**src/rtl/uart_tx_framer_if.sv**
```systemverilog
// -----------------------------------------------------------------------------
// uart_tx_framer_if
//   Bundles the handshake and serial-side signals of the UART transmit framer.
//   The master side (TX FIFO read logic plus baud generator) supplies the baud
//   tick, start request and data word. The slave side (the framer) returns the
//   busy flag, the end-of-frame pulse and the serial line.
//
//   Signals
//     i_s_tick        master -> slave  16x-oversampling baud tick
//     i_tx_start      master -> slave  request to send i_din
//     i_din[DBIT]     master -> slave  word to send
//     o_tx_busy       slave  -> master frame in progress
//     o_tx_done_tick  slave  -> master one-cycle end-of-frame pulse
//     o_tx            slave  -> master registered serial line (idles high)
// -----------------------------------------------------------------------------
interface uart_tx_framer_if #(
   parameter int DBIT = 8
);
   logic            i_s_tick;
   logic            i_tx_start;
   logic [DBIT-1:0] i_din;
   logic            o_tx_busy;
   logic            o_tx_done_tick;
   logic            o_tx;

   modport master (
      output i_s_tick,
      output i_tx_start,
      output i_din,
      input  o_tx_busy,
      input  o_tx_done_tick,
      input  o_tx
   );

   modport slave (
      input  i_s_tick,
      input  i_tx_start,
      input  i_din,
      output o_tx_busy,
      output o_tx_done_tick,
      output o_tx
   );
endinterface

```
**src/rtl/uart_tx_framer.sv**
```systemverilog
// -----------------------------------------------------------------------------
// uart_tx_framer
//   Serialises one parallel word into an asynchronous UART frame:
//   start bit, DBIT data bits LSB first, optional parity bit, stop bit(s).
//   Every bit lasts 16 baud ticks except the stop period, which lasts SB_TICK
//   ticks (16 = 1, 24 = 1.5, 32 = 2 stop bits).
//
//   Ports
//     i_clk     system clock, rising edge
//     i_reset   synchronous reset, active-high
//     bus       uart_tx_framer_if slave modport (tick, start, data in;
//               busy, done pulse, serial line out)
//
//   Parameters
//     DBIT        data bits per frame (5..9)
//     SB_TICK     ticks spent in the stop state
//     PARITY_EN   1 = append a parity bit after the data bits
//     PARITY_ODD  parity sense when enabled: 0 = even, 1 = odd
// -----------------------------------------------------------------------------
module uart_tx_framer #(
   parameter int DBIT       = 8,
   parameter int SB_TICK    = 16,
   parameter int PARITY_EN  = 0,
   parameter int PARITY_ODD = 0
) (
   input  logic            i_clk,
   input  logic            i_reset,
   uart_tx_framer_if.slave bus
);

   localparam logic [2:0] IDLE   = 3'd0;
   localparam logic [2:0] START  = 3'd1;
   localparam logic [2:0] DATA   = 3'd2;
   localparam logic [2:0] PARITY = 3'd3;
   localparam logic [2:0] STOP   = 3'd4;

   // Tick counter must reach 15 in the bit states and SB_TICK-1 in STOP.
   localparam int SW = (SB_TICK > 16) ? $clog2(SB_TICK) : 4;
   localparam int NW = (DBIT > 1) ? $clog2(DBIT) : 1;

   localparam logic [SW-1:0] S_LAST    = SW'(15);
   localparam logic [SW-1:0] SB_LAST   = SW'(SB_TICK - 1);
   localparam logic [NW-1:0] N_LAST    = NW'(DBIT - 1);
   localparam logic          PAR_SENSE = (PARITY_ODD != 0);
   localparam logic [2:0]    AFTER_DATA = (PARITY_EN != 0) ? PARITY : STOP;

   logic [2:0]      state_reg, state_next;
   logic [SW-1:0]   s_reg, s_next;
   logic [NW-1:0]   n_reg, n_next;
   logic [DBIT-1:0] b_reg, b_next;
   logic            par_reg, par_next;
   logic            tx_reg, tx_next;
   logic            done_reg, done_next;

   // NOTE: every variable gets a default before the case so that paths which
   // do not assign it hold their value instead of inferring a latch.
   always_comb begin
      state_next = state_reg;
      s_next     = s_reg;
      n_next     = n_reg;
      b_next     = b_reg;
      par_next   = par_reg;
      done_next  = 1'b0;

      case (state_reg)
         IDLE: begin
            if (bus.i_tx_start) begin
               b_next     = bus.i_din;
               par_next   = 1'b0;
               s_next     = '0;
               state_next = START;
            end
         end

         START: begin
            if (bus.i_s_tick) begin
               if (s_reg == S_LAST) begin
                  s_next     = '0;
                  n_next     = '0;
                  state_next = DATA;
               end else begin
                  s_next = s_reg + SW'(1);
               end
            end
         end

         DATA: begin
            if (bus.i_s_tick) begin
               if (s_reg == S_LAST) begin
                  s_next   = '0;
                  b_next   = b_reg >> 1;
                  par_next = par_reg ^ b_reg[0];
                  if (n_reg == N_LAST) begin
                     state_next = AFTER_DATA;
                  end else begin
                     n_next = n_reg + NW'(1);
                  end
               end else begin
                  s_next = s_reg + SW'(1);
               end
            end
         end

         PARITY: begin
            if (bus.i_s_tick) begin
               if (s_reg == S_LAST) begin
                  s_next     = '0;
                  state_next = STOP;
               end else begin
                  s_next = s_reg + SW'(1);
               end
            end
         end

         STOP: begin
            if (bus.i_s_tick) begin
               if (s_reg == SB_LAST) begin
                  state_next = IDLE;
                  done_next  = 1'b1;
               end else begin
                  s_next = s_reg + SW'(1);
               end
            end
         end

         default: state_next = IDLE;
      endcase

      // The line is decoded from the next state and registered, so o_tx only
      // moves on the same edge as a state or bit boundary and never glitches.
      case (state_next)
         START:   tx_next = 1'b0;
         DATA:    tx_next = b_next[0];
         PARITY:  tx_next = par_next ^ PAR_SENSE;
         default: tx_next = 1'b1;
      endcase
   end

   // NOTE: sequential state uses non-blocking assignments so every register
   // samples the values from before the edge, independent of statement order.
   always_ff @(posedge i_clk) begin
      // NOTE: the reset clears every register, including the shift register,
      // because the frame contents must be deterministic after an abort.
      if (i_reset) begin
         state_reg <= IDLE;
         s_reg     <= '0;
         n_reg     <= '0;
         b_reg     <= '0;
         par_reg   <= 1'b0;
         tx_reg    <= 1'b1;
         done_reg  <= 1'b0;
      end else begin
         state_reg <= state_next;
         s_reg     <= s_next;
         n_reg     <= n_next;
         b_reg     <= b_next;
         par_reg   <= par_next;
         tx_reg    <= tx_next;
         done_reg  <= done_next;
      end
   end

   assign bus.o_tx           = tx_reg;
   assign bus.o_tx_busy      = (state_reg != IDLE);
   assign bus.o_tx_done_tick = done_reg;

endmodule

```
**src/flat_wrapper.sv**
```systemverilog
// flat-port wrapper written by rule: the top's interface ports become plain ports
module uart_tx_framer_flat 
#(
   parameter int DBIT       = 8,
   parameter int SB_TICK    = 16,
   parameter int PARITY_EN  = 0,
   parameter int PARITY_ODD = 0
)
  (i_clk, i_reset, bus_i_s_tick, bus_i_tx_start, bus_i_din, bus_o_tx_busy, bus_o_tx_done_tick, bus_o_tx);
  uart_tx_framer_if #(.DBIT(DBIT)) bus_i ();
  input  logic i_clk;
  input  logic i_reset;
  input wire logic [$bits(bus_i.i_s_tick)-1:0] bus_i_s_tick;
  input wire logic [$bits(bus_i.i_tx_start)-1:0] bus_i_tx_start;
  input wire logic [$bits(bus_i.i_din)-1:0] bus_i_din;
  output wire logic [$bits(bus_i.o_tx_busy)-1:0] bus_o_tx_busy;
  output wire logic [$bits(bus_i.o_tx_done_tick)-1:0] bus_o_tx_done_tick;
  output wire logic [$bits(bus_i.o_tx)-1:0] bus_o_tx;
  assign bus_i.i_s_tick = bus_i_s_tick;
  assign bus_i.i_tx_start = bus_i_tx_start;
  assign bus_i.i_din = bus_i_din;
  assign bus_o_tx_busy = bus_i.o_tx_busy;
  assign bus_o_tx_done_tick = bus_i.o_tx_done_tick;
  assign bus_o_tx = bus_i.o_tx;
  uart_tx_framer #(.DBIT(DBIT), .SB_TICK(SB_TICK), .PARITY_EN(PARITY_EN), .PARITY_ODD(PARITY_ODD)) u_core (.i_clk(i_clk), .i_reset(i_reset), .bus(bus_i));
endmodule
```
**config.mk**
```make
export PLATFORM = asap7
export DESIGN_NAME = uart_tx_framer_flat
export DESIGN_NICKNAME = d
export VERILOG_FILES = /design/src/rtl/uart_tx_framer_if.sv /design/src/rtl/uart_tx_framer.sv /design/src/flat_wrapper.sv
export SDC_FILE = /design/constraint.sdc
export NUM_CORES = 1
export LEC_CHECK = 0
export BUFFER_PORTS_ARGS = -buffer_cell BUFx2_ASAP7_75t_R
export CAP_MARGIN = 20
export CORE_MARGIN = 2.5
export CORE_UTILIZATION = 45
export CORNER = BC
export CTS_BUF_LIST = BUFx16f_ASAP7_75t_R
export DETAILED_ROUTE_END_ITERATION = 10
export PLACE_DENSITY = 0.66
export SYNTH_ARGS = -nofsm -noshare
export SYNTH_HDL_FRONTEND = slang
export SYNTH_SLANG_ARGS = --single-unit
```
**constraint.sdc**
```tcl
# times in ps, capacitances in fF
create_clock -name i_clk -period 320 [get_ports i_clk]
set_clock_uncertainty 5 [all_clocks]
set_input_delay 16 -clock i_clk [delete_from_list [all_inputs] [get_ports i_clk]]
set_output_delay 16 -clock i_clk [all_outputs]
set_load 2 [all_outputs]
```
==> results of run 1 <==
-- cell families (layout without fill, tap and decap cells) --
| family | count (synthesis) | count (layout) |
|---|---|---|
| AOI/OAI and AO/OA | 28 | 28 |
| buffers and inverters | 23 | 34 |
| DFF | 21 | 21 |
| and+or+nand+nor | 60 | 60 |
-- metal layers --
metal / GRT usage (%) / vias to the layer above
M1: - / 482
M2: 6.20 / 621
M3: 6.01 / 43
M4: 1.70 / 7
M5: 0.767 / 0
M6: 0 / 0
M7: 0 / -
-- final cells by class --
type	count	area, um2	share of cell area, %
flip-flops and latches	21	6.12	31.7
inverters	14	0.612	3.17
well taps	42	1.22	6.33
clock buffers	3	0.962	4.97
repair buffers	16	1.18	6.10
clock inverters	1	0.0583	0.301
multi-input cells	88	9.19	47.5
-- worst max-delay path, stage by stage (launching register included) --
cell and delay, ps:
DFFHQNx1 47, OR4x2 43, OR5x1 61, OR3x4 42, AND3x1 14, AOI221x1 10
-- cells in the mapped netlist (all sizes together) --
cell type and instances:
AOI221 2, OR5 2, OAI21 2, AND5 3
OA211 8, DFFHQN 21, OR3 11, OR4 2
OR2 1, INV 14, AND3 8, AOI21 5
OA31 2, AO21 5, AO221 1, NAND3 1
NAND2 12, NOR3 1, OA21 3, AND4 2
AND2 2, BUF 9, NOR2 15
-- path summary, 6_finish.rpt --
check,startpoint,endpoint,slack [ps]
max,u_core.s_reg[0],u_core.bus.o_tx,83
min,bus_i_din[7],u_core.b_reg[7],11
max reg2reg,u_core.s_reg[0],u_core.bus.o_tx,83
min reg2reg,u_core.s_reg[3],u_core.s_reg[3],38
-- power by group through the flow --
stage	clock, mW	combinational, mW	sequential (mW)
CTS	0.127	0.0316	0.108
global route	0.129	0.0329	0.108
detailed placement	0	0.0312	0.110
global placement	0	0.0310	0.110
finish	0.126	0.0313	0.107
floorplan	0	0.0254	0.109
==> results_dict.tcl, run 1 <==
set metrics [dict create \
    yosys.area.top_type "DFFHQNx1" \
    drc 0 \
    clk_pin_slew_worst_paths_ps 8 \
    yosys-top-cells-area "DFFHQNx1 37%, NOR2x1 7.9%, NAND2x1 6.3%, OA211x2 5.6%, OR3x1 5.2%" \
    yosysTopAreaCellShare_pct 36.7 \
    netlist_area_um2 16.7 \
    clock.fmax_mhz 4230 \
    gp_congestion 0.472 \
    die_h_um 11.1 \
    synth_fa_ha_area_share_pct 0 \
    clock_path_buffers 2 \
    finalPower_uw 265 \
    avgSynthCellArea_um2 0.126 \
    cts_tree "done" \
    crit_fanout 12 \
    drt_iter0_drc 46 \
    routed.top_layer "M5" \
    switching_share_pct 22.1 \
    start_kind "flop" \
    comb_power_share_pct 11.8 \
    avgViaCountPerCell 6.23 \
    worstSetupEndpointType "flop" \
    power_frac_seq_pct 40.6 \
    grt_usage_pct 3.02 \
    tightest_slew_ps 67.5 \
    rsz0062_at_grt "false" \
    ys_seq_elements 21 \
    p_sw_uw 58.6 \
    finalSetupViolCount 0 \
    hold_violations 0 \
    largest_reg_flops 8 \
    yosysSeqAreaShare_pct 36.7 \
    critPathRequiredTime_ps 333 \
    die-width_um 11.1 \
    initial_utilization_pct 49.0 \
    io_buffers 14 \
    diodes 0 \
    io_pins 15 \
    status "completed" \
    rows 21 \
    vdd_drop_max_v 0.00569 \
    grt_pass1_vias 1185 \
    nets 156 \
    htreeDepth 1 \
    synthSimpleGateAreaFrac_pct 34.2 \
    wl_m4_um 29 \
    maxSlewHeadroom_pct 78.9 \
    grt_start_max_net_pins 17 \
    final_cells 185 \
    power.density_nw_per_um2 13700 \
    die_area_um2 123 \
    min_path_type "in2reg" \
    cts_resized 0 \
    cts_setup_buffers 0 \
    clk_latency_ps 28 \
    postSynthNetCount 144 \
    period_share_pct 74.0 \
    slew_violations 0 \
    placed_cells 180 \
    clockPowerShare_pct 47.6 \
    synthXorXnorAreaFrac_pct 0 \
    dr_wl_m3_um 138 \
    netlist_instances 132 \
    core_um2 34.0 \
    num_vias 1153 \
    setup_ws_ps 83.3 \
    drv_cap 0 \
    ys_warn_count 1 \
    ant_nets 0 \
    cts_sinks 21 \
    synth_compound_area_share_pct 20.9 \
    period_minus_slack_ps 237 \
    grt_overflow_total 0 \
    critPathArrivalTime_ps 250 \
    dp_hpwl_um 224 \
    whs_ps 11.4 \
    min_path_cells 4 \
    drt_pass1_iterations 2 \
    wl_m2_um 115 \
    layout-area-overhead-vs-synth_pct 16.1 \
    synth_comb_area_leader "simple AND/OR/NAND/NOR gates" \
    fillers 199 \
    tns_ps 0 \
    total_leakage_power_nw 11.4 \
    drive_gt1_share_pct 27.3 \
    grt_pass1_wl_um 506 \
    numCtsBuffers 3 \
    cts_root_buf "BUFx16f" \
    p_int_uw 206 \
    rr_worst_depth 5 \
    cts_hold_buf 1 \
    post-route-util_pct 56.9 \
    criticalPathCategory "reg2reg" \
    final_common_cell "DFFHQNx1" \
    final_cell_area_um2 19.3 \
    synth.distinct_cells 26 \
    mostFrequentLayoutCells "21 x DFFHQNx1, 15 x NOR2x1, 15 x BUFx2" \
    wirelength_um 291 \
    placed_area_um2 18.3 \
    dp_slack_ps 82.8 \
    wl_per_cell_um 1.57 \
]
No activity file was read; power rests on OpenSTA's default activity.
==> run 2, diff against run 1 <==
--- a/config.mk
+++ b/config.mk
@@ -12,7 +12,7 @@
 export CORNER = BC
 export CTS_BUF_LIST = BUFx16f_ASAP7_75t_R
 export DETAILED_ROUTE_END_ITERATION = 10
-export PLACE_DENSITY = 0.66
+export PLACE_DENSITY = 0.68
 export SYNTH_ARGS = -nofsm -noshare
 export SYNTH_HDL_FRONTEND = slang
 export SYNTH_SLANG_ARGS = --single-unit
==> constraint.sdc (replaced) <==
# times in ps, capacitances in fF
create_clock -name i_clk -period 190 [get_ports i_clk]
set_clock_uncertainty 5 [all_clocks]
set_input_delay 9.5 -clock i_clk [delete_from_list [all_inputs] [get_ports i_clk]]
set_output_delay 9.5 -clock i_clk [all_outputs]
set_load 2 [all_outputs]
==> results_dict.tcl, run 2 (synthesized netlist as in run 1, its figures left out) <==
set metrics [dict create \
    switching_share_pct 22.4 \
    numCtsBuffers 3 \
    grt_pass1_wl_um 524 \
    holdPathEnd "u_core.b_reg[7]" \
    die-width_um 11.1 \
    core_um2 34.0 \
    cts_tree "done" \
    start_kind "flop" \
    cts_sinks 21 \
    comb_power_share_pct 13.2 \
    drive_gt1_share_pct 36.6 \
    grt_pass1_vias 1233 \
    power_frac_seq_pct 39.8 \
    grt_use_m3_pct 5.86 \
    critPathRequiredTime_ps 203 \
    final_common_cell "DFFHQNx1" \
    cp-startpoint "u_core.s_reg[3]" \
    total_leakage_power_nw 14.6 \
    slew_violations 0 \
    wl_per_cell_um 1.58 \
    whs_ps 3.94 \
    rsz0062_at_grt "true" \
    p_int_uw 352 \
    power.density_nw_per_um2 21200 \
    die_h_um 11.1 \
    p_sw_uw 102 \
    reg2reg_to "u_core.bus.o_tx" \
    mostFrequentLayoutCells "21 x DFFHQNx1, 17 x BUFx3, 16 x BUFx2" \
    criticalPathCategory "reg2reg" \
    gp_congestion 0.496 \
    clock.fmax_mhz 5320 \
    clockPowerShare_pct 47.0 \
    ant_nets 0 \
    layout-area-overhead-vs-synth_pct 28.4 \
    period_share_pct 98.9 \
    largest_reg_flops 8 \
    num_vias 1263 \
    min_path_type "in2reg" \
    min_path_cells 4 \
    die_area_um2 123 \
    clock_path_buffers 2 \
    clk_latency_ps 29 \
    maxSlewHeadroom_pct 86.5 \
    period_minus_slack_ps 188 \
    drt_iter0_drc 18 \
    avgViaCountPerCell 6.13 \
    worstSetupEndpointType "flop" \
    critPathArrivalTime_ps 201 \
    placed_cells 199 \
    hold_violations 0 \
    initial_utilization_pct 49.0 \
    vdd_drop_max_v 0.00694 \
    io_pins 15 \
    rr_startpoint "u_core.s_reg[3]" \
    post-route-util_pct 63.0 \
    io_buffers 14 \
    wirelength_um 326 \
    finalSetupViolCount 0 \
    rows 21 \
    diodes 0 \
    m2_usage_pct 6.73 \
    nets 177 \
    clk_pin_slew_worst_paths_ps 9 \
    cts_root_buf "BUFx16f" \
    crit_fanout 4 \
    hp-start "bus_i_din[7]" \
    r2r_slack_ps 2 \
    htreeDepth 1 \
    dp_hpwl_um 258 \
    grt_usage_pct 3.23 \
    grt_overflow_total 0 \
    use_m4_pct 1.89 \
    rr_worst_depth 5 \
    gr-max-usage-layer "M2" \
    grt_start_max_net_pins 16 \
    drc 0 \
    drt_pass1_iterations 2 \
    status "completed" \
    drv_cap 0 \
    final_cells 206 \
    tightest_slew_ps 43.3 \
    finalPower_uw 454 \
    fillers 181 \
]
==> run 2: cell type report <==
cell class              count  area (um2)  share of cell area [%]
multi-input cells          88        9.19                    42.9
well taps                  42        1.22                    5.72
inverters                  14       0.612                    2.86
clock inverters             1      0.0583                   0.272
clock buffers               3       0.962                    4.50
repair buffers             37        3.24                    15.1
flip-flops and latches     21        6.12                    28.6
==> run 2: metal layers <==
layer | share of wire [%] | wire [um] | vias up
M7 | 0 | 0 | -
M6 | 0 | 0 | 0
M5 | 4.6 | 15 | 0
M4 | 11 | 36 | 11
M3 | 44 | 145 | 68
M2 | 39 | 128 | 660
M1 | - | - | 524
==> run 2: power groups by stage <==
stage	logic [mW]	clock network (mW)	registers [mW]
2_1_floorplan	0.0429	0	0.184
3_3_place_gp	0.0582	0	0.184
3_5_place_dp	0.0589	0	0.184
4_1_cts	0.0599	0.215	0.181
5_1_grt	0.0625	0.220	0.181
6_report	0.0598	0.213	0.181
==> run 2: critical path, stage by stage, from the launching register on <==
cell,delay (ps)
DFFHQNx1,38
OR4x2,36
OR5x1,38
OR3x4,37
AND3x1,13
AOI221x1,11
==> run 2: what timing repair did <==
| item | 4_1_cts | 5_1_grt |
|---|---|---|
| hold endpoints to repair | 3 | 0 |
| gates resized for setup | 1 | 0 |
| hold buffers | 2 | 0 |
| endpoints found under the setup margin | 1 | 3 |
| setup buffers | 0 | 1 |
==> run 2: worst max path at each step <==
stage	cells past startpoint	endpoint	slack, ps
6_report	5	u_core.bus.o_tx	2
3_3_place_gp	5	u_core.n_reg[1]	-0.4
3_5_place_dp	5	u_core.n_reg[1]	-1
4_1_cts	5	u_core.bus.o_tx	-0.3
5_1_grt	5	u_core.bus.o_tx	-0.8
2_1_floorplan	6	u_core.bus.o_tx	-10
==> run 2: metrics by stage <==
| step | cell area, um2 | setup TNS, ps | setup slack (ps) |
|---|---|---|---|
| finish | 21.4 | 0 | 2.18 |
| global route | 21.4 | -0.823 | -0.823 |
| CTS | 21.3 | -0.253 | -0.253 |
| detailed placement | 20.1 | -1.24 | -1.24 |
| global placement | 20.1 | -0.379 | -0.379 |
| floorplan | 16.7 | -14.6 | -9.97 |
